This run uses the ASAP7 PDK with modified .lib files. The gates' delay, capacitance and power values were changed, so the results differ from those of the original ASAP7. The other PDK files (.lef, .gds, wire RC) are unchanged.

**config.mk**
```make
export PLATFORM = asap7
export DESIGN_NAME = alu_ctrl_seq
export DESIGN_NICKNAME = d
export VERILOG_FILES = /design/src/rtl/alu_ctrl_seq.sv
export SDC_FILE = /design/constraint.sdc
export NUM_CORES = 1
export LEC_CHECK = 0
export BUFFER_PORTS_ARGS = -buffer_cell BUFx2_ASAP7_75t_R
export CORE_MARGIN = 1.2
export CORE_UTILIZATION = 29
export CORNER = TC
export CTS_CLUSTER_DIAMETER = 8
export CTS_CLUSTER_SIZE = 16
export DETAILED_ROUTE_END_ITERATION = 6
export PLACE_DENSITY = 0.58
export SLEW_MARGIN = 25
export SYNTH_ARGS = -nofsm -noshare
export SYNTH_HDL_FRONTEND = slang
export SYNTH_SLANG_ARGS = --single-unit
export TC_NLDM_LIB_FILES = /design/modified/asap7sc7p5t_AO_RVT_TT_nldm_211120.lib /design/modified/asap7sc7p5t_INVBUF_RVT_TT_nldm_220122.lib /design/modified/asap7sc7p5t_OA_RVT_TT_nldm_211120.lib /design/modified/asap7sc7p5t_SIMPLE_RVT_TT_nldm_211120.lib /design/modified/asap7sc7p5t_SEQ_RVT_TT_nldm_220123.lib
```
**constraint.sdc**
```tcl
# times in ps, capacitances in fF
create_clock -name clk -period 320 [get_ports clk]
set_clock_uncertainty 15 [all_clocks]
set_input_delay 48 -clock clk [delete_from_list [all_inputs] [get_ports clk]]
set_output_delay 48 -clock clk [all_outputs]
set_load 0.5 [all_outputs]
```
**src/rtl/alu_ctrl_seq.sv**
```systemverilog
// ---------------------------------------------------------------------------
// alu_ctrl_seq
//   Registered ALU control unit. Decodes ALUop / function_code into alu_ctr
//   behind a valid/ready handshake and sequences the multi-cycle operations
//   (multiply, optional divide) with an internal down-counter.
//
//   Optional feature macro: ALU_CTRL_DIV_EN
//     defined   : funct 011010 decodes to div (1001), DIV_CYCLES latency
//     undefined : funct 011010 decodes as illegal (1111), 1-cycle latency
//
// Ports
//   clk, rst_n      : clock, synchronous active-low reset
//   in_valid/ready  : op handshake from decode (ALUop, function_code)
//   out_valid/ready : result handshake to the ALU (alu_ctr, illegal)
//   busy            : a multi-cycle op is executing
// ---------------------------------------------------------------------------
module alu_ctrl_seq #(
    parameter int FUNCT_W    = 6,
    parameter int ALUOP_W    = 3,
    parameter int CTR_W      = 4,
    parameter int MUL_CYCLES = 4,
    parameter int DIV_CYCLES = 8
) (
    input  logic               clk,
    input  logic               rst_n,
    input  logic               in_valid,
    output logic               in_ready,
    input  logic [FUNCT_W-1:0] function_code,
    input  logic [ALUOP_W-1:0] ALUop,
    output logic               out_valid,
    input  logic               out_ready,
    output logic [CTR_W-1:0]   alu_ctr,
    output logic               illegal,
    output logic               busy
);

    localparam int MAX_CYC = (MUL_CYCLES > DIV_CYCLES) ? MUL_CYCLES : DIV_CYCLES;
    localparam int CNT_W   = (MAX_CYC > 2) ? $clog2(MAX_CYC) : 1;

    localparam logic [3:0] C_AND = 4'b0000;
    localparam logic [3:0] C_OR  = 4'b0001;
    localparam logic [3:0] C_ADD = 4'b0010;
    localparam logic [3:0] C_SUB = 4'b0110;
    localparam logic [3:0] C_SLT = 4'b0111;
    localparam logic [3:0] C_MUL = 4'b1000;
`ifdef ALU_CTRL_DIV_EN
    localparam logic [3:0] C_DIV = 4'b1001;
`endif
    localparam logic [3:0] C_NOR = 4'b1100;
    localparam logic [3:0] C_ILL = 4'b1111;

    typedef enum logic [1:0] {S_IDLE, S_BUSY, S_OUT} state_t;

    typedef struct packed {
        logic [3:0]       code;
        logic             ill;
        logic             multi;
        logic [CNT_W-1:0] load;
    } dec_t;

    state_t           state;
    logic [CNT_W-1:0] cnt;
    dec_t             dec;
    logic             accept;

    // Decode is purely combinational; it is only captured on accept.
    always_comb begin
        dec.code  = C_ILL;
        dec.ill   = 1'b1;
        dec.multi = 1'b0;
        dec.load  = '0;
        // Any set bit above bit 2 leaves the op illegal.
        if ((ALUop >> 3) == '0) begin
            case (ALUop[2:0])
                3'b000: begin dec.code = C_ADD; dec.ill = 1'b0; end
                3'b001: begin dec.code = C_SUB; dec.ill = 1'b0; end
                3'b010: begin dec.code = C_AND; dec.ill = 1'b0; end
                3'b011: begin dec.code = C_OR;  dec.ill = 1'b0; end
                3'b100: begin dec.code = C_SLT; dec.ill = 1'b0; end
                3'b101: begin dec.code = C_NOR; dec.ill = 1'b0; end
                3'b111: begin
                    case (function_code)
                        FUNCT_W'(6'b100000): begin dec.code = C_ADD; dec.ill = 1'b0; end
                        FUNCT_W'(6'b100010): begin dec.code = C_SUB; dec.ill = 1'b0; end
                        FUNCT_W'(6'b100100): begin dec.code = C_AND; dec.ill = 1'b0; end
                        FUNCT_W'(6'b100101): begin dec.code = C_OR;  dec.ill = 1'b0; end
                        FUNCT_W'(6'b100111): begin dec.code = C_NOR; dec.ill = 1'b0; end
                        FUNCT_W'(6'b101010): begin dec.code = C_SLT; dec.ill = 1'b0; end
                        FUNCT_W'(6'b011000): begin
                            dec.code  = C_MUL;
                            dec.ill   = 1'b0;
                            dec.multi = 1'b1;
                            dec.load  = CNT_W'(MUL_CYCLES - 1);
                        end
`ifdef ALU_CTRL_DIV_EN
                        FUNCT_W'(6'b011010): begin
                            dec.code  = C_DIV;
                            dec.ill   = 1'b0;
                            dec.multi = 1'b1;
                            dec.load  = CNT_W'(DIV_CYCLES - 1);
                        end
`endif
                        default: ;
                    endcase
                end
                default: ; // 110 stays illegal
            endcase
        end
    end

    // in_ready is gated by rst_n so nothing is offered while reset is held.
    assign in_ready = rst_n && ((state == S_IDLE) || ((state == S_OUT) && out_ready));
    assign accept   = in_valid && in_ready;

    // cnt holds the number of BUSY cycles still to run including the current
    // one; leaving on cnt==1 gives N-1 busy cycles and the result at accept+N.
    always_ff @(posedge clk) begin
        if (!rst_n) begin
            state     <= S_IDLE;
            cnt       <= '0;
            alu_ctr   <= '0;
            illegal   <= 1'b0;
            out_valid <= 1'b0;
            busy      <= 1'b0;
        end else begin
            case (state)
                S_IDLE, S_OUT: begin
                    if (accept) begin
                        alu_ctr <= CTR_W'(dec.code);
                        illegal <= dec.ill;
                        if (dec.multi) begin
                            state     <= S_BUSY;
                            cnt       <= dec.load;
                            busy      <= 1'b1;
                            out_valid <= 1'b0;
                        end else begin
                            state     <= S_OUT;
                            busy      <= 1'b0;
                            out_valid <= 1'b1;
                        end
                    end else if (state == S_OUT && out_ready) begin
                        state     <= S_IDLE;
                        out_valid <= 1'b0;
                    end
                end
                S_BUSY: begin
                    cnt <= cnt - CNT_W'(1);
                    if (cnt == CNT_W'(1)) begin
                        state     <= S_OUT;
                        busy      <= 1'b0;
                        out_valid <= 1'b1;
                    end
                end
                default: begin
                    state     <= S_IDLE;
                    busy      <= 1'b0;
                    out_valid <= 1'b0;
                end
            endcase
        end
    end

endmodule

```
**asap7_excerpts/config.mk**
```make
# From asap7/config.mk (excerpt)
# The design's config.mk overrides what is set with ?=.
export DONT_USE_CELLS          = *x1p*_ASAP7* *xp*_ASAP7*
export DONT_USE_CELLS          += SDF* ICG*
export IO_PLACER_H             ?= M4
export IO_PLACER_V             ?= M5
export MIN_ROUTING_LAYER       ?= M2
export MIN_CLK_ROUTING_LAYER   ?= M4
export MAX_ROUTING_LAYER       ?= M7
```
**asap7_excerpts/tech.lef**
```lef
# From asap7/lef/asap7_tech_1x_201209.lef (excerpt)
LAYER M2
  TYPE ROUTING ;
  DIRECTION HORIZONTAL ;
  WIDTH 0.018 ;
  PITCH 0.045 0.036 ;
END M2
LAYER M3
  TYPE ROUTING ;
  DIRECTION VERTICAL ;
  PITCH 0.036 ;
  WIDTH 0.018 ;
END M3
LAYER M4
  TYPE ROUTING ;
  DIRECTION HORIZONTAL ;
  PITCH 0.048 ;
  WIDTH 0.024 ;
END M4
LAYER M5
  TYPE ROUTING ;
  DIRECTION VERTICAL ;
  PITCH 0.048 ;
  WIDTH 0.024 ;
END M5
LAYER M6
  TYPE ROUTING ;
  DIRECTION HORIZONTAL ;
  PITCH 0.064 ;
  WIDTH 0.032 ;
END M6
LAYER M7
  TYPE ROUTING ;
  DIRECTION VERTICAL ;
  PITCH 0.064 ;
  WIDTH 0.032 ;
  TYPE ROUTING ;
  DIRECTION VERTICAL ;
END M7
# From asap7/lef/asap7sc7p5t_28_R_1x_220121a.lef (excerpt)
SITE asap7sc7p5t
  CLASS CORE ;
  SIZE 0.054 BY 0.270 ;
END asap7sc7p5t
```
**asap7_excerpts/setRC.tcl**
```tcl
# From asap7/setRC.tcl (excerpt)
# kohm/um and fF/um, for estimates until the routed wires are extracted.
set_layer_rc -layer M2 -resistance 4.62311E-02 -capacitance 1.84542E-01
set_layer_rc -layer M3 -resistance 3.63251E-02 -capacitance 1.53955E-01
set_layer_rc -layer M4 -resistance 2.03083E-02 -capacitance 1.89434E-01
set_layer_rc -layer M5 -resistance 1.93005E-02 -capacitance 1.71593E-01
set_layer_rc -layer M6 -resistance 1.18619E-02 -capacitance 1.76146E-01
set_layer_rc -layer M7 -resistance 1.25311E-02 -capacitance 1.47030E-01
set_wire_rc -signal -resistance 3.23151E-02 -capacitance 1.73323E-01
set_wire_rc -clock -resistance 5.13971E-02 -capacitance 1.44549E-01
```
**asap7_excerpts/modified/cells.lib**
```liberty
/* modified .lib: these are not the original PDK's values */
/* An excerpt, not the whole library; the values are the modified ones that the flow read. It holds,
   for a selection of cell families, the type with the most total area after synthesis of run 1.
   Some cells of the worst setup path after layout of run 1 are included. Some of that path's arcs
   have their delay table, with only the index points near the path's slews and loads. The other
   tables are samples, cut to their first index points. All files have the units and conditions of
   the first. Everything else is left out. */
/* /design/modified/asap7sc7p5t_AO_RVT_TT_nldm_211120.lib (modified) */
library (asap7sc7p5t_AO_RVT_TT_nldm_211120) {
  delay_model : table_lookup;
  capacitive_load_unit (1,ff);
  leakage_power_unit : "1pW";
  time_unit : "1ps";
  voltage_unit : "1V";
  nom_voltage : 0.7;
  lu_table_template (delay_template_7x7_x1) {
    variable_1 : input_net_transition;
    variable_2 : total_output_net_capacitance;
  }
  cell (AO21x1_ASAP7_75t_R) {
    area : 0.08748;
    leakage_power () {
      value : 144.386;
    }
    pin (Y) {
      direction : output;
      function : "(A1 * A2) + (B)";
      max_capacitance : 46.08;
      timing () {
        related_pin : "A1";
        timing_sense : positive_unate;
        timing_type : combinational;
        cell_rise (delay_template_7x7_x1) {
          index_1 ("5, 10, 20");
          index_2 ("0.72, 1.44");
          values ( \
            "14.1359, 16.9105", \
            "15.0752, 17.8484", \
            "16.8006, 19.5767" \
          );
        }
      }
    }
    pin (A1) {
      direction : input;
      capacitance : 0.622748;
    }
    pin (A2) {
      direction : input;
      capacitance : 0.638422;
    }
    pin (B) {
      direction : input;
      capacitance : 0.639225;
    }
  }
}
/* /design/modified/asap7sc7p5t_INVBUF_RVT_TT_nldm_220122.lib (modified) */
library (asap7sc7p5t_INVBUF_RVT_TT_nldm_211120) {
  lu_table_template (delay_template_7x7_x1) {
    variable_1 : input_net_transition;
    variable_2 : total_output_net_capacitance;
  }
  power_lut_template (power_template_7x7_x1) {
    variable_1 : input_transition_time;
    variable_2 : total_output_net_capacitance;
  }
  cell (BUFx2_ASAP7_75t_R) {
    area : 0.0729;
    pin (Y) {
      direction : output;
      function : "A";
      max_capacitance : 92.16;
      timing () {
        related_pin : "A";
        timing_sense : positive_unate;
        timing_type : combinational;
        cell_fall (delay_template_7x7_x1) {
          index_1 ("20, 40, 80");
          index_2 ("1.44, 2.88, 5.76");
          values ( \
            "30.7462, 34.5966, 41.3", \
            "39.05, 43.1139, 49.9304", \
            "50.5043, 54.8827, 62.05" \
          );
        }
      }
    }
    pin (A) {
      direction : input;
      capacitance : 0.646478;
    }
  }
  cell (BUFx6f_ASAP7_75t_R) {
    area : 0.1458;
    leakage_power () {
      value : 843.1;
    }
    pin (Y) {
      direction : output;
      function : "A";
      max_capacitance : 184.32;
    }
    pin (A) {
      direction : input;
      capacitance : 1.45547;
    }
  }
  cell (INVx1_ASAP7_75t_R) {
    area : 0.04374;
    leakage_power () {
      value : 106.922;
    }
    pin (Y) {
      direction : output;
      function : "!A";
      max_capacitance : 46.08;
      timing () {
        related_pin : "A";
        timing_sense : negative_unate;
        timing_type : combinational;
        cell_rise (delay_template_7x7_x1) {
          index_1 ("5, 10, 20");
          index_2 ("0.72, 1.44, 2.88");
          values ( \
            "9.32465, 13.2857, 21.0269", \
            "11.7441, 15.6815, 23.3724", \
            "15.6508, 20.6126, 28.5722" \
          );
        }
      }
      internal_power () {
        related_pin : "A";
        rise_power (power_template_7x7_x1) {
          index_1 ("5, 10");
          index_2 ("0.72, 1.44, 2.88");
          values ( \
            "0.133734, 0.137233, 0.139597", \
            "0.127861, 0.131162, 0.132173" \
          );
        }
      }
    }
    pin (A) {
      direction : input;
      capacitance : 0.607529;
    }
  }
}
/* /design/modified/asap7sc7p5t_OA_RVT_TT_nldm_211120.lib (modified) */
library (asap7sc7p5t_OA_RVT_TT_nldm_211120) {
  lu_table_template (delay_template_7x7_x1) {
    variable_1 : input_net_transition;
    variable_2 : total_output_net_capacitance;
  }
  power_lut_template (power_template_7x7_x1) {
    variable_1 : input_transition_time;
    variable_2 : total_output_net_capacitance;
  }
  cell (OA211x2_ASAP7_75t_R) {
    area : 0.11664;
    leakage_power () {
      value : 291.541;
    }
    pin (Y) {
      direction : output;
      function : "(A1 * B * C) + (A2 * B * C)";
      max_capacitance : 92.16;
      timing () {
        related_pin : "A2";
        timing_sense : positive_unate;
        timing_type : combinational;
        cell_fall (delay_template_7x7_x1) {
          index_1 ("20, 40, 80");
          index_2 ("2.88, 5.76, 11.52");
          values ( \
            "32.9906, 38.2637, 47.1935", \
            "38.4781, 43.7535, 52.441", \
            "47.6415, 53.0641, 62.0608" \
          );
        }
      }
      internal_power () {
        related_pin : "C";
        when : "(!A1 * A2 * B)";
        rise_power (power_template_7x7_x1) {
          index_1 ("5, 10");
          index_2 ("1.44, 2.88, 5.76");
          values ( \
            "0.229888, 0.237439, 0.247087", \
            "0.22748, 0.235202, 0.245512" \
          );
        }
      }
    }
    pin (A1) {
      direction : input;
      capacitance : 0.512497;
    }
    pin (A2) {
      direction : input;
      capacitance : 0.542753;
    }
    pin (B) {
      direction : input;
      capacitance : 0.413503;
    }
    pin (C) {
      direction : input;
      capacitance : 0.424677;
    }
  }
}
/* /design/modified/asap7sc7p5t_SIMPLE_RVT_TT_nldm_211120.lib (modified) */
library (asap7sc7p5t_SIMPLE_RVT_TT_nldm_211120) {
  lu_table_template (delay_template_7x7_x1) {
    variable_1 : input_net_transition;
    variable_2 : total_output_net_capacitance;
  }
  cell (AND3x1_ASAP7_75t_R) {
    area : 0.08748;
    leakage_power () {
      value : 195.474;
    }
    pin (Y) {
      direction : output;
      function : "(A * B * C)";
      max_capacitance : 46.08;
      timing () {
        related_pin : "A";
        timing_sense : positive_unate;
        timing_type : combinational;
        cell_rise (delay_template_7x7_x1) {
          index_1 ("5, 10");
          index_2 ("0.72, 1.44");
          values ( \
            "18.1797, 21.319", \
            "19.2552, 22.4338" \
          );
        }
      }
    }
    pin (A) {
      direction : input;
      capacitance : 0.654628;
    }
    pin (B) {
      direction : input;
      capacitance : 0.613847;
    }
    pin (C) {
      direction : input;
      capacitance : 0.613042;
    }
  }
  cell (NAND2x1_ASAP7_75t_R) {
    area : 0.08748;
    leakage_power () {
      value : 102.184;
    }
    pin (Y) {
      direction : output;
      function : "(!A) + (!B)";
      max_capacitance : 46.08;
      timing () {
        related_pin : "A";
        timing_sense : negative_unate;
        timing_type : combinational;
        cell_rise (delay_template_7x7_x1) {
          index_1 ("5, 10, 20");
          index_2 ("0.72, 1.44");
          values ( \
            "11.5186, 14.8088", \
            "13.4227, 16.8209", \
            "17.4833, 20.8175" \
          );
        }
      }
    }
    pin (A) {
      direction : input;
      capacitance : 1.25753;
    }
    pin (B) {
      direction : input;
      capacitance : 1.25772;
    }
  }
  cell (NOR2x1_ASAP7_75t_R) {
    area : 0.08748;
    leakage_power () {
      value : 139.507;
    }
    pin (Y) {
      direction : output;
      function : "(!A * !B)";
      max_capacitance : 46.08;
      timing () {
        related_pin : "A";
        timing_sense : negative_unate;
        timing_type : combinational;
        cell_rise (delay_template_7x7_x1) {
          index_1 ("5, 10, 20");
          index_2 ("0.72, 1.44");
          values ( \
            "9.97086, 12.985", \
            "11.5862, 14.6242", \
            "14.151, 17.5314" \
          );
        }
      }
    }
    pin (A) {
      direction : input;
      capacitance : 0.921251;
    }
    pin (B) {
      direction : input;
      capacitance : 0.935806;
    }
  }
  cell (OR3x1_ASAP7_75t_R) {
    area : 0.08748;
    leakage_power () {
      value : 154.107;
    }
    pin (Y) {
      direction : output;
      function : "(A) + (B) + (C)";
      max_capacitance : 46.08;
      timing () {
        related_pin : "A";
        timing_sense : positive_unate;
        timing_type : combinational;
        cell_rise (delay_template_7x7_x1) {
          index_1 ("5, 10, 20");
          index_2 ("0.72, 1.44, 2.88");
          values ( \
            "10.3777, 12.7647, 17.3009", \
            "11.6847, 14.0672, 18.6106", \
            "13.9272, 16.3155, 20.8639" \
          );
        }
      }
    }
    pin (A) {
      direction : input;
      capacitance : 0.567849;
    }
    pin (B) {
      direction : input;
      capacitance : 0.53094;
    }
    pin (C) {
      direction : input;
      capacitance : 0.531214;
    }
  }
  cell (XNOR2x2_ASAP7_75t_R) {
    area : 0.16038;
    leakage_power () {
      value : 305.133;
    }
    pin (Y) {
      direction : output;
      function : "(A * B) + (!A * !B)";
      max_capacitance : 92.16;
      timing () {
        related_pin : "A";
        timing_sense : positive_unate;
        timing_type : combinational;
        when : "B";
        cell_rise (delay_template_7x7_x1) {
          index_1 ("5, 10, 20");
          index_2 ("1.44, 2.88");
          values ( \
            "25.2488, 29.5099", \
            "26.5801, 30.8406", \
            "29.1722, 33.4186" \
          );
        }
      }
    }
    pin (A) {
      direction : input;
      capacitance : 0.962928;
    }
    pin (B) {
      direction : input;
      capacitance : 0.930945;
    }
  }
}
/* /design/modified/asap7sc7p5t_SEQ_RVT_TT_nldm_220123.lib (modified) */
library (asap7sc7p5t_SEQ_RVT_TT_nldm_220123) {
  lu_table_template (delay_template_7x7) {
    variable_1 : input_net_transition;
    variable_2 : total_output_net_capacitance;
  }
  power_lut_template (passive_power_template_7x1) {
    variable_1 : input_transition_time;
  }
  cell (DFFHQNx1_ASAP7_75t_R) {
    area : 0.2916;
    leakage_power () {
      value : 438.798;
    }
    pin (QN) {
      direction : output;
      function : "IQN";
      max_capacitance : 46.08;
      timing () {
        related_pin : "CLK";
        timing_sense : non_unate;
        timing_type : rising_edge;
        cell_fall (delay_template_7x7) {
          index_1 ("10, 20, 40, 80");
          index_2 ("2.88, 5.76");
          values ( \
            "88.5973, 106.74", \
            "93.3733, 111.521", \
            "101.59, 119.74", \
            "112.892, 131.054" \
          );
        }
      }
    }
    pin (CLK) {
      direction : input;
      capacitance : 0.536452;
      internal_power () {
        when : "(!D * !QN)";
        fall_power (passive_power_template_7x1) {
          index_1 ("5, 10, 20");
          values ( \
            "0.837802, 0.832791, 0.824179" \
          );
        }
      }
    }
    pin (D) {
      direction : input;
      capacitance : 0.631469;
    }
    ff (IQN,IQNN) {
      clocked_on : "CLK";
      next_state : "!D";
    }
  }
}
```
# results with the modified .lib
Word level (Yosys, flattened, before mapping) --
Index checks and enable logic that the tools add are counted.
Cells by class: add/subtract/negate cells 1, equal/unequal tests 20, multiplexer cells 21, reductions and logical operators 12
Operator list (number):
- one-hot mux 5 bit (7 select lines) | 2
- equality test 6 bit, second input constant | 6
- equality test 3 bit, second input constant | 3
- two-way mux 2 bit | 4
- two-way mux 4 bit | 2
- two-way mux 1 bit | 7
- equality test 3 x 1 -> 1 bit, second input constant | 2
- equality test 3 x 2 -> 1 bit, second input constant | 2
- equality test 6 x 5 -> 1 bit, second input constant | 1
- two-way mux 3 bit | 2
- != test 2 bit, second input constant | 3
- one-hot mux 3 bit (2 select lines) | 1
- AND reduction 2 bit | 3
- one-hot mux 1 bit (2 select lines) | 2
- one-hot mux 2 bit (2 select lines) | 1
- logical AND 1 bit | 3
- zero test 3 bit | 1
- != test 3 bit, second input constant | 1
- AND reduction 3 bit | 1
- subtractor 3 x 1 -> 3 bit, second input constant | 1
- equality test 2 x 1 -> 1 bit, second input constant | 1
- equality test 2 bit, second input constant | 1
- zero test 2 bit | 1
- nonzero test 2 bit | 1
- other kinds (2) | 2
Word-level totals: bits in registers 12, bits of input ports 13, output and inout port bits 8, logic and storage cells 60

Logic depth before layout (Yosys ltp) --
Gate-level depths: netlist of run 1.
depth in word-level cells 7, gate-level depth with buffers 6, mapped depth without buffers 5

Worst setup path after synthesis of run 1 --
No wires, ideal clock.
kind register to register, from register state[1], to register cnt[2], setup time 30.2 ps, arrival time 231.7 ps, required time 274.8 ps, slack 43.1 ps, stages on the path, launching flop included 7, buffers on the path 1, period minus slack after synthesis 276.9 ps, cell sequence DFFHQNx1 OA211x2 BUFx6f AND3x1 AND4x1 OR3x1 AOI21x1
On the way: cells in the longest elaborated chain, start to end 7, elaborated cells between the ends (all ways) 13, classes of those cells eq/ne (4); mux (1); reduce/logical (8)
RTL lines:
- start: declaration | RTL line 61 | state_t state;
- start signal: assignment | RTL line 119 | state <= S_IDLE;
- start signal: assignment | RTL line 132 | state <= S_BUSY;
- start signal: assignment | RTL line 137 | state <= S_OUT;
- equality test 2 bit | RTL line 112 | assign in_ready = rst_n && ((state == S_IDLE) || ((state == S_OUT) && out_ready));
- logical AND 1 bit | RTL line 112
- logical OR 1 bit (*) | RTL line 112
- logical AND 1 bit (*) | RTL line 112
- via in_ready | RTL line 27 | output logic in_ready,
- logical AND 1 bit (*) | RTL line 113 | assign accept = in_valid && in_ready;
- != test 2 bit (no line) (*)
- AND reduction 3 bit (no line) (*)
- end signal: assignment | RTL line 133 | cnt <= dec.load;
- end signal: assignment | RTL line 147 | cnt <= cnt - CNT_W'(1);
- end: declaration | RTL line 62 | logic [CNT_W-1:0] cnt;
Mark *: on every way through the listed nets, which the timed path passes. The rest lies on a longest branch. A chain may end at the register's enable or synchronous reset.

Worst setup path in the final report of run 1 --
from register state[1], to output port in_ready
On the way: cells in the longest elaborated chain, start to end 4, elaborated cells between the ends (all ways) 5, classes of those cells eq/ne (1); reduce/logical (4)
RTL lines (RTL line):
- equality test 2 bit | 112
- logical AND 1 bit | 112
- logical OR 1 bit (*) | 112
- logical AND 1 bit (*) | 112
- end: declaration | 27
Mark *: on every way between the ends. The rest lies on a longest branch, timed or not.

Use of the excerpt's cells after synthesis of run 1 --
Instances and area:
- DFFHQNx1 | number 11, area of all instances 3.208 µm²
- INVx1 | number 17, area of all instances 0.744 µm²
- OA211x2 | number 5, area of all instances 0.583 µm²
- AND3x1 | number 6, area of all instances 0.525 µm²
- AO21x1 | number 5, area of all instances 0.437 µm²
- NAND2x1 | number 5, area of all instances 0.437 µm²
- OR3x1 | number 5, area of all instances 0.437 µm²
- XNOR2x2 | number 2, area of all instances 0.321 µm²
- NOR2x1 | number 3, area of all instances 0.262 µm²
- BUFx6f | number 1, area of all instances 0.146 µm²
- BUFx2 | number 1, area of all instances 0.073 µm²
- other types (14) | number 29, area of all instances 3.251 µm²
- all cells | number 90, area of all instances 10.425 µm²

Cell delays on the worst setup path of the routed design of run 1 --
With extracted wires. A load is pins plus wire; the timer also models wire resistance, so a delay can differ from the table's value at that load.
Start of the path: kind register to output, clock arrival at the launching flip-flop 56.2 ps
Arcs:
- DFFHQNx1 | arc CLK to QN, edges rise to fall, input wire delay 0.0 ps, slew at the input 32.7 ps, load 4.19 fF, arc delay 106.7 ps, arrival at the output 163.0 ps
- OA211x2 | arc A2 to Y, edges fall to fall, input wire delay 0.2 ps, slew at the input 65.6 ps, load 4.96 fF, arc delay 47.9 ps, arrival at the output 211.1 ps
- BUFx2 | arc A to Y, edges fall to fall, input wire delay 0.2 ps, slew at the input 23.9 ps, load 0.75 fF, arc delay 30.5 ps, arrival at the output 241.9 ps
End of the path: arrival time 241.9 ps, required time 257.0 ps, slack 15.1 ps

# results with the modified .lib
==> metrics.md, run 1 <==
| Metric | Value |
|---|---|
| Crit path time final | `about 300 ps` |
| CTS H-tree lvls | `1` |
| Max-cap viol count | `0` |
| Fin nets | `126` |
| Crit path DAT | `~240 ps` |
| Final TNS setup | `0 ps` |
| Post-synth top area share | `a little under a third` |
| Synth Cell Area | `about 10 um^2` |
| Initial Util | `between 30 and 40%` |
| Sequential fraction of the synthesis area | `~31%` |
| Seq cells post-synth | `11` |
| Mean area per synthesized cell | `about 0.12 um^2` |
| Clock Sinks | `11` |
| Buffer count from post-CTS setup fixing | `0` |
| Slew Limit Fails | `0` |
| Die height | `about 8.4 um` |
| Power per cell area | `around 8600 nW/um^2` |
| IR drop worst, VDD | `about 1.7 mV` |
| Hold Buf Count CTS | `0` |
| Top cell type by total area after synthesis | `DFFHQNx1` |
| Clock Latency Late Sink | `about 56 ps` |
| Root Buffer | `BUFx2` |
| Tcrit/Tclk final | `approximately 95%` |
| GRT overflow | `0` |
| Tightest Pin Transition | `between 70 and 80 ps` |
| Top cells by count, synth | `17 x INVx1, 11 x DFFHQNx1, 6 x AND3x1` |
| Core ar. | `33.68 um^2` |
| Critical path type | `reg -> out` |
| Reg clk slew, reported paths | `approximately 33 ps` |
| # resized after CTS | `0` |
| Largest family of logic cells by synthesized area | `simple AND/OR/NAND/NOR gates` |
| Cells after Synth | `90` |
| Final setup fails | `0` |
| Post-place setup slack | `48.88 ps` |
| Worst Hold Launch | `rst_n` |
| Total power | `between 100 and 150 uW` |
| Setup slack after layout | `15.07 ps` |
| XOR/XNOR share of the synthesized area | `approximately 3.1%` |
| ANT nets after route | `0` |
| Area Growth Syn to Fin | `26.43%` |
| FILL cells | `about 180` |
| Most numerous cell in the Yosys netlist | `INVx1` |
| Reg-to-reg startpoint | `state[1]` |
| Global-route wire length before repair | `roughly 340 um` |
| Static leakage | `approximately 19 nW` |
| Synth area leaders | `DFFHQNx1 31%, INVx1 7.1%, OA211x2 5.6%, AND3x1 5.0%, AO21x1 4.2%` |
| Worst hold-check path type | `in -> reg` |
| Final number of hold-violating endpoints | `0` |
| Compound-Gate Fraction of Synth Area | `about a quarter` |
| Avg Vias per Cell | `around 5.6` |
| Starting DRT DRC Count | `9` |
| Routability Congestion | `~0.48` |
| Adder-cell share of the synthesized area | `0%` |
| Wire per inst | `1.338 um` |
| Critical path required time | `roughly 260 ps` |
| Largest net degree at the start of global routing | `14` |
| Die W | `approximately 8.4 um` |
| Top fanout value on the critical path | `6` |
| Outcome | `complete, no violations` |
| Io pins | `21` |
| Post-DP HPWL | `approximately 170 um` |
| Async SR Flop Fraction | `0%` |
| Slew headroom | `between 70% and 80%` |
| CTS tree | `done` |
| Synth Flop Type | `DFFHQNx1` |
| Filler-free cell count of the finished design | `154` |
| Crit path launch type | `flip-flop` |
| Post-Route WL | `around 210 um` |
| CTS buffer count | `3` |
| # DRC | `0` |
| Largest buffer count on any clock path | `2` |
| Mapped Nets | `103` |
| GRT Overall Usage | `around 3.8%` |
| DRT Pass-1 Iters | `2` |
| Simple logic cell fraction of the synthesized area | `between 30% and 40%` |
| # diodes | `0` |
| Synth Warn # | `1` |
| Unrepaired setup endpoints after global routing | `false` |
| IO Port Bufs | `20` |
| Vias in the first global route | `slightly above 800` |
| Yosys cell types | `25` |
| Crit. End Element | `primary output` |
| Via Count | `roughly 860` |
| # rows | `21` |
| CP startpoint | `state[1]` |
| Share of layout cells above drive strength 1 | `40.18%` |
| Fmax | `between 3000 and 4000 MHz` |
| Area of the die | `around 70 um^2` |
| Placed cell count | `150` |
-- final cells by class --
type	count	area, um^2	area share, %
Timing Repair Buffer	20	1.458	11.06
Sequential cell	11	3.208	24.34
Clock inverter	1	0.07290	0.5531
Multi-Input combinational cell	60	6.255	47.46
Tap cell	42	1.225	9.292
Clock buffer	3	0.2187	1.659
Inverter	17	0.7436	5.642
-- stage by stage --
stage               instance area (um^2)  util [%]  hold slack, ps
global route                       13.18     39.13           2.104
finish                             13.18     39.13           4.505
global placement                   12.89     38.27           73.91
detailed placement                 12.89     38.27           73.89
floorplan                          10.42         -           39.03
CTS                                13.18     39.13           3.308
-- critical path, stage by stage, from the launching register on --
cell and delay [ps]:
DFFHQNx1 107, OA211x2 48, BUFx2 31
-- flip-flops by register name, indices dropped and copies added (netlist names) --
name / flops
alu_ctr: 4
busy: 1
cnt: 3
illegal: 1
state: 2
-- layout by cell type (no fill, tap or decap), types with 2 or more instances in the layout --
| cell | count |
|---|---|
| AOI21x1 | 3 |
| XNOR2x2 | 2 |
| DFFHQNx1 | 11 |
| AO32x1 | 3 |
| AO21x1 | 5 |
| AND2x2 | 4 |
| INVx1 | 17 |
| NOR2x1 | 3 |
| AND3x1 | 6 |
| OA211x2 | 5 |
| OR2x2 | 3 |
| OR3x1 | 5 |
| BUFx2 | 23 |
| OA21x2 | 4 |
| NAND2x1 | 5 |
| OR4x1 | 4 |
-- routing by layer --
metal	routed length (um)	part of all wire, %	GRT usage (%)	up-vias
M6	0	0	0	0
M7	0	0	0	-
M3	88	43	6.694	36
M5	10	4.9	2.427	0
M1	-	-	-	362
M4	14	6.8	1.312	10
M2	92	45	8.612	449
-- worst paths after layout --
kind	cells past startpoint	endpoint	slack, ps
min	2	state[0]	5
max reg2reg	5	cnt[2]	49
min reg2reg	2	alu_ctr[3]	71
max	2	in_ready	15
-- cell families after synthesis --
logic type,after synthesis
and+or+nand+nor,34
AOI/OAI and AO/OA,24
buffers and inverters,19
DFF,11
xor gates and xnor gates,2
-- where the power goes --
part,switching [mW],total (mW),internal [mW]
registers,0.000544,0.0625,0.0619
logic,0.0103,0.0219,0.0116
clock network,0.0163,0.0287,0.0123
No activity file was read; power rests on OpenSTA's default activity.
==> run 2, diff against run 1 <==
ABC_AREA = 1   (was unset)
ABC_CLOCK_PERIOD_IN_PS = 320   (was unset)
# results with the modified .lib
==> metrics.md, run 2 <==
| Metric | Value |
|---|---|
| Outcome | `complete, no violations` |
| Area of the multi-input gates | `7.859 um^2` |
| Filler-free cell count of the finished design | `184` |
| FF/Latch Area | `approximately 3.2 um^2` |
| Wire per inst | `1.168 um` |
| IO Port Bufs | `20` |
| IR drop worst, VDD | `between 1.5 and 2 mV` |
| Crit path time final | `between 200 and 300 ps` |
| Max-cap viol count | `0` |
| Post-synth top area share | `a little over a quarter` |
| Cells after Synth | `110` |
| Core ar. | `between 30 and 40 um^2` |
| Synth Flop Type | `DFFHQNx1` |
| # rows | `23` |
| Final TNS setup | `0 ps` |
| Post-DP Area | `14.80 um^2` |
| Yosys cell types | `23` |
| Fin nets | `between 150 and 200` |
| Final number of hold-violating endpoints | `0` |
| GRT Overall Usage | `between 3 and 4%` |
| # diodes | `0` |
| Placed cell count | `about 170` |
| Synth Cell Area | `between 10 and 15 um^2` |
| GRT overflow | `0` |
| Area Growth Syn to Fin | `26.12%` |
| Largest net degree at the start of global routing | `10` |
| Most frequent cells in the layout | `27 x BUFx2, 20 x INVx1, 11 x OA21x2, 11 x DFFHQNx1` |
| CTS tree | `done` |
| Critical path required time | `257 ps` |
| Commonest non-fill, non-tap cell in the layout | `BUFx2` |
| CTS buffer count | `3` |
| Reg clk slew, reported paths | `~34 ps` |
| Starting DRT DRC Count | `7` |
| Die W | `8.921 um` |
| FILL cells | `226` |
| Via Count | `between 900 and 1000` |
| Crit path launch type | `flip-flop` |
| Synth Warn # | `1` |
| Worst Hold Launch | `ALUop[0]` |
| Tightest Pin Transition | `about 85 ps` |
| CP startpoint | `state[0]` |
| Top flop regs | `alu_ctr (4), cnt (3), state (2)` |
| Slew headroom | `approximately three quarters` |
| Register bank with the most flops | `alu_ctr` |
| Top cell type by total area after synthesis | `DFFHQNx1` |
| Final hold slack | `approximately 2.4 ps` |
| Slew Limit Fails | `0` |
| Largest buffer count on any clock path | `2` |
| Vias in the first global route | `949` |
| Root Buffer | `BUFx2` |
| Power per cell area | `7924 nW/um^2` |
| Die height | `between 8 and 9 um` |
| Share of layout cells above drive strength 1 | `42.75%` |
| Mean area per synthesized cell | `roughly 0.11 um^2` |
| Final setup fails | `0` |
| Total power | `123.3 uW` |
| Initial Util | `a little under a third` |
| Tcrit/Tclk final | `between 90% and 100%` |
| Unrepaired setup endpoints after global routing | `false` |
| Worst hold-check path type | `in -> reg` |
| Async SR Flop Fraction | `0%` |
| Static leakage | `approximately 23 nW` |
| Crit. End Element | `primary output` |
| Largest register FFs | `4` |
| Routability Congestion | `between 0.4 and 0.5` |
| Sequential fraction of the synthesis area | `26.00%` |
| Top cells by count, synth | `20 x INVx1, 11 x DFFHQNx1, 11 x OA21x2` |
| Reg-to-reg startpoint | `state[0]` |
| Seq cells post-synth | `11` |
| ANT nets after route | `0` |
| Io pins | `21` |
| Post-route design area | `~16 um^2` |
| # DRC | `0` |
| Post-Route WL | `~220 um` |
| Most numerous cell in the Yosys netlist | `INVx1` |
| Top fanout value on the critical path | `5` |
| Fmax | `3378 MHz` |
| Mapped Nets | `about 120` |
| Global-route wire length before repair | `379 um` |
| Post-DP HPWL | `between 150 and 200 um` |
| Clock Latency Late Sink | `roughly 56 ps` |
| Area of the die | `79.58 um^2` |
| Clock Sinks | `11` |
| Crit path DAT | `approximately 230 ps` |
| Avg Vias per Cell | `~5` |
| DRT Pass-1 Iters | `2` |
| CTS H-tree lvls | `1` |
| Critical path type | `reg -> out` |
| Synth area leaders | `DFFHQNx1 26%, OA21x2 9.1%, AOI21x1 8.5%, OAI21x1 8.5%, INVx1 7.1%` |
==> run 2: path summary, 6_finish.rpt <==
path | end | cells after the start | slack, ps
max | in_ready | 2 | 24
min | alu_ctr[2] | 3 | 2
max reg2reg | cnt[1] | 6 | 56
min reg2reg | alu_ctr[0] | 2 | 66
==> run 2: layout make-up <==
cell class | instances | share of cell area [%]
clock buffers | 3 | 1.406
multi-input cells | 76 | 50.52
inverters | 21 | 5.998
clock inverters | 1 | 0.4686
flip-flops and latches | 11 | 20.62
well taps | 46 | 8.622
repair buffers | 26 | 12.37
==> run 2: cells by family (layout without fill, tap and decap cells) <==
family / Yosys count / after routing / synth area share, %
and+or+nand+nor: 39 / 39 / 30.26
buffers and inverters: 23 / 51 / 10.28
xor gates and xnor gates: 1 / 1 / 1.300
DFF: 11 / 11 / 26.00
AOI/OAI and AO/OA: 36 / 36 / 32.15
==> run 2: timing repair <==
item / CTS / global route
endpoints found under the hold margin: 7 / 0
hold buffers: 4 / 0
resized for setup: 0 / 0
setup buffers: 0 / 2
endpoints found under the setup margin: 0 / 1
==> run 2: critical path, stage by stage, from the launching register on <==
cell and delay [ps]:
DFFHQNx1 94, OA211x2 50, BUFx2 31
==> run 2: power by group <==
group	switching, mW	internal (mW)
Sequential	0.00116	0.0625
Clock	0.0168	0.0123
Combinational	0.0144	0.0161
==> run 2: metrics by stage <==
step	utilization [%]	worst slack [ps]
3_3_place_gp	37.08	58.76
2_1_floorplan	-	56.27
6_report	38.98	23.98
4_1_cts	38.55	5.836
5_1_grt	38.98	13.44
3_5_place_dp	37.08	51.68
==> run 2: metal layers <==
layer	GRT usage (%)	routed length, um	up-vias	share of wire [%]
M7	0	0	-	0
M6	0	0	0	0
M5	2.173	13	0	6.0
M4	1.043	12	13	5.6
M3	7.767	106	29	49
M2	6.685	82	475	38
M1	-	-	412	-
==> run 3, diff against run 2 <==
CORE_UTILIZATION = 50   (was 29)
PLACE_DENSITY = 0.83   (was 0.58)
# results with the modified .lib
==> metrics.md, run 3 (same netlist as run 2, synthesis figures left out) <==
| Metric | Value |
|---|---|
| Outcome | `complete, no violations` |
| # rows | `17` |
| Area of the multi-input gates | `7.859 um^2` |
| Initial Util | `54.69%` |
| Crit. End Element | `primary output` |
| Via Count | `between 900 and 1000` |
| GRT Overall Usage | `5.531%` |
| CTS buffer count | `3` |
| DRT Pass-1 Iters | `2` |
| ANT nets after route | `0` |
| Max-cap viol count | `0` |
| Post-Route WL | `212 um` |
| Filler-free cell count of the finished design | `170` |
| Crit path DAT | `roughly 250 ps` |
| Critical Path Max Stage Delay | `about 100 ps` |
| Routability Congestion | `about 0.47` |
| GRT overflow | `0` |
| Global-route wire length before repair | `roughly 380 um` |
| Tightest Pin Transition | `81.48 ps` |
| Wl on M2 | `~76 um` |
| Slew Limit Fails | `0` |
| Register bank with the most flops | `alu_ctr` |
| Fin nets | `150` |
| CTS H-tree lvls | `1` |
| Largest register FFs | `4` |
| Clock Sinks | `11` |
| Largest net degree at the start of global routing | `10` |
| Share of layout cells above drive strength 1 | `41.18%` |
| Final setup fails | `0` |
| IR drop worst, VDD | `~3.4 mV` |
| Final TNS setup | `0 ps` |
| Critical path required time | `~260 ps` |
| Crit path launch type | `flip-flop` |
| Top fanout value on the critical path | `5` |
| Slowest CP cell | `DFFHQNx1` |
| Critical path type | `reg -> out` |
| CTS tree | `done` |
| Worst hold-check path type | `in -> reg` |
| Area Growth Syn to Fin | `21.63%` |
| Slew headroom | `74.54%` |
| Placed cell count | `162` |
| Avg Vias per Cell | `between 5 and 6` |
| Commonest non-fill, non-tap cell in the layout | `BUFx2` |
| FILL cells | `130` |
| # diodes | `0` |
| Area of the die | `between 50 and 60 um^2` |
| Fmax | `3222 MHz` |
| Post-DP HPWL | `~180 um` |
| CP Cell Sequence | `OA211x2 > BUFx2` |
| Top flop regs | `alu_ctr (4), cnt (3), state (2)` |
| Starting DRT DRC Count | `1` |
| Die W | `7.366 um` |
| # DRC | `0` |
| Static leakage | `22.12 nW` |
| Crit path time final | `310.4 ps` |
| Io pins | `21` |
| Largest buffer count on any clock path | `2` |
| M4 wire len | `around 20 um` |
| Vias in the first global route | `~1000` |
| Root Buffer | `BUFx2` |
| FF/Latch Area | `roughly 3.2 um^2` |
| Core ar. | `22.56 um^2` |
| Clock Latency Late Sink | `55 ps` |
| Die height | `roughly 7.4 um` |
| IO Port Bufs | `20` |
| Buffer count from post-CTS setup fixing | `0` |
| Final number of hold-violating endpoints | `0` |
| Most frequent cells in the layout | `27 x BUFx2, 21 x INVx1, 11 x OA21x2, 11 x DFFHQNx1` |
| Wire per inst | `between 1 and 1.5 um` |
| Unrepaired setup endpoints after global routing | `false` |
| Tcrit/Tclk final | `between 90% and 100%` |
| Power per cell area | `8078 nW/um^2` |
| M3 wire length | `between 100 and 150 um` |
| Reg clk slew, reported paths | `between 30 and 40 ps` |
## run 3: changes by cell type in the layout (fill, tap and decap cells not counted), sizes merged
cell,change
BUF,-2
## run 3: what timing repair did
item                                   4_1_cts  5_1_grt
gates resized for setup                      0        0
hold buffers                                 3        1
endpoints found under the hold margin        6        1
## run 3: where the power goes
part	leakage (nW)	internal [mW]	switching (mW)
clock	0.475	0.0115	0.0155
sequential	4.70	0.0626	0.00115
combinational	16.9	0.0161	0.0144
## run 3: path summary, 6_finish.rpt
kind	cells past startpoint	slack, ps	end	startpoint
max reg2reg	7	50	state[1]	state[1]
min	3	4	alu_ctr[2]	ALUop[0]
max	2	10	in_ready	state[0]
min reg2reg	2	67	illegal	illegal
## run 3: metal layers
| metal | vias to the layer above | GRT usage, % | part of all wire [%] |
|---|---|---|---|
| M1 | 408 | - | - |
| M2 | 476 | 10.31 | 36 |
| M3 | 40 | 11.77 | 51 |
| M4 | 11 | 2.333 | 9.4 |
| M5 | 0 | 2.395 | 2.8 |
| M6 | 0 | 0 | 0 |
| M7 | - | 0 | 0 |
## run 3: critical path, delay by kind of cell, from the launching register on
family	cells	cell delay [ps]
flops	1	105
buf+inv	1	31
compound gates	1	56
## run 3: stage by stage
stage | total power [mW] | utilization, % | instance area [um^2] | hold slack [ps] | worst slack [ps]
3_5_place_dp | 0.09611 | 64.06 | 14.45 | 62.77 | 49.78
5_1_grt | 0.1247 | 66.52 | 15.00 | 3.347 | 3.805
2_1_floorplan | 0.08818 | - | 12.33 | 27.40 | 56.27
3_3_place_gp | 0.09568 | 64.06 | 14.45 | 62.39 | 59.09
6_report | 0.1212 | 66.52 | 15.00 | 3.695 | 9.635
4_1_cts | 0.1211 | 66.19 | 14.93 | 0.2664 | 9.931
## run 3: cell type report
| type | instances | share of cell area (%) |
|---|---|---|
| Tap cell | 34 | 6.608 |
| Sequential cell | 11 | 21.38 |
| Multi-Input combinational cell | 76 | 52.38 |
| Timing Repair Buffer | 24 | 11.66 |
| Clock inverter | 1 | 0.2915 |
| Inverter | 21 | 6.220 |
| Clock buffer | 3 | 1.458 |
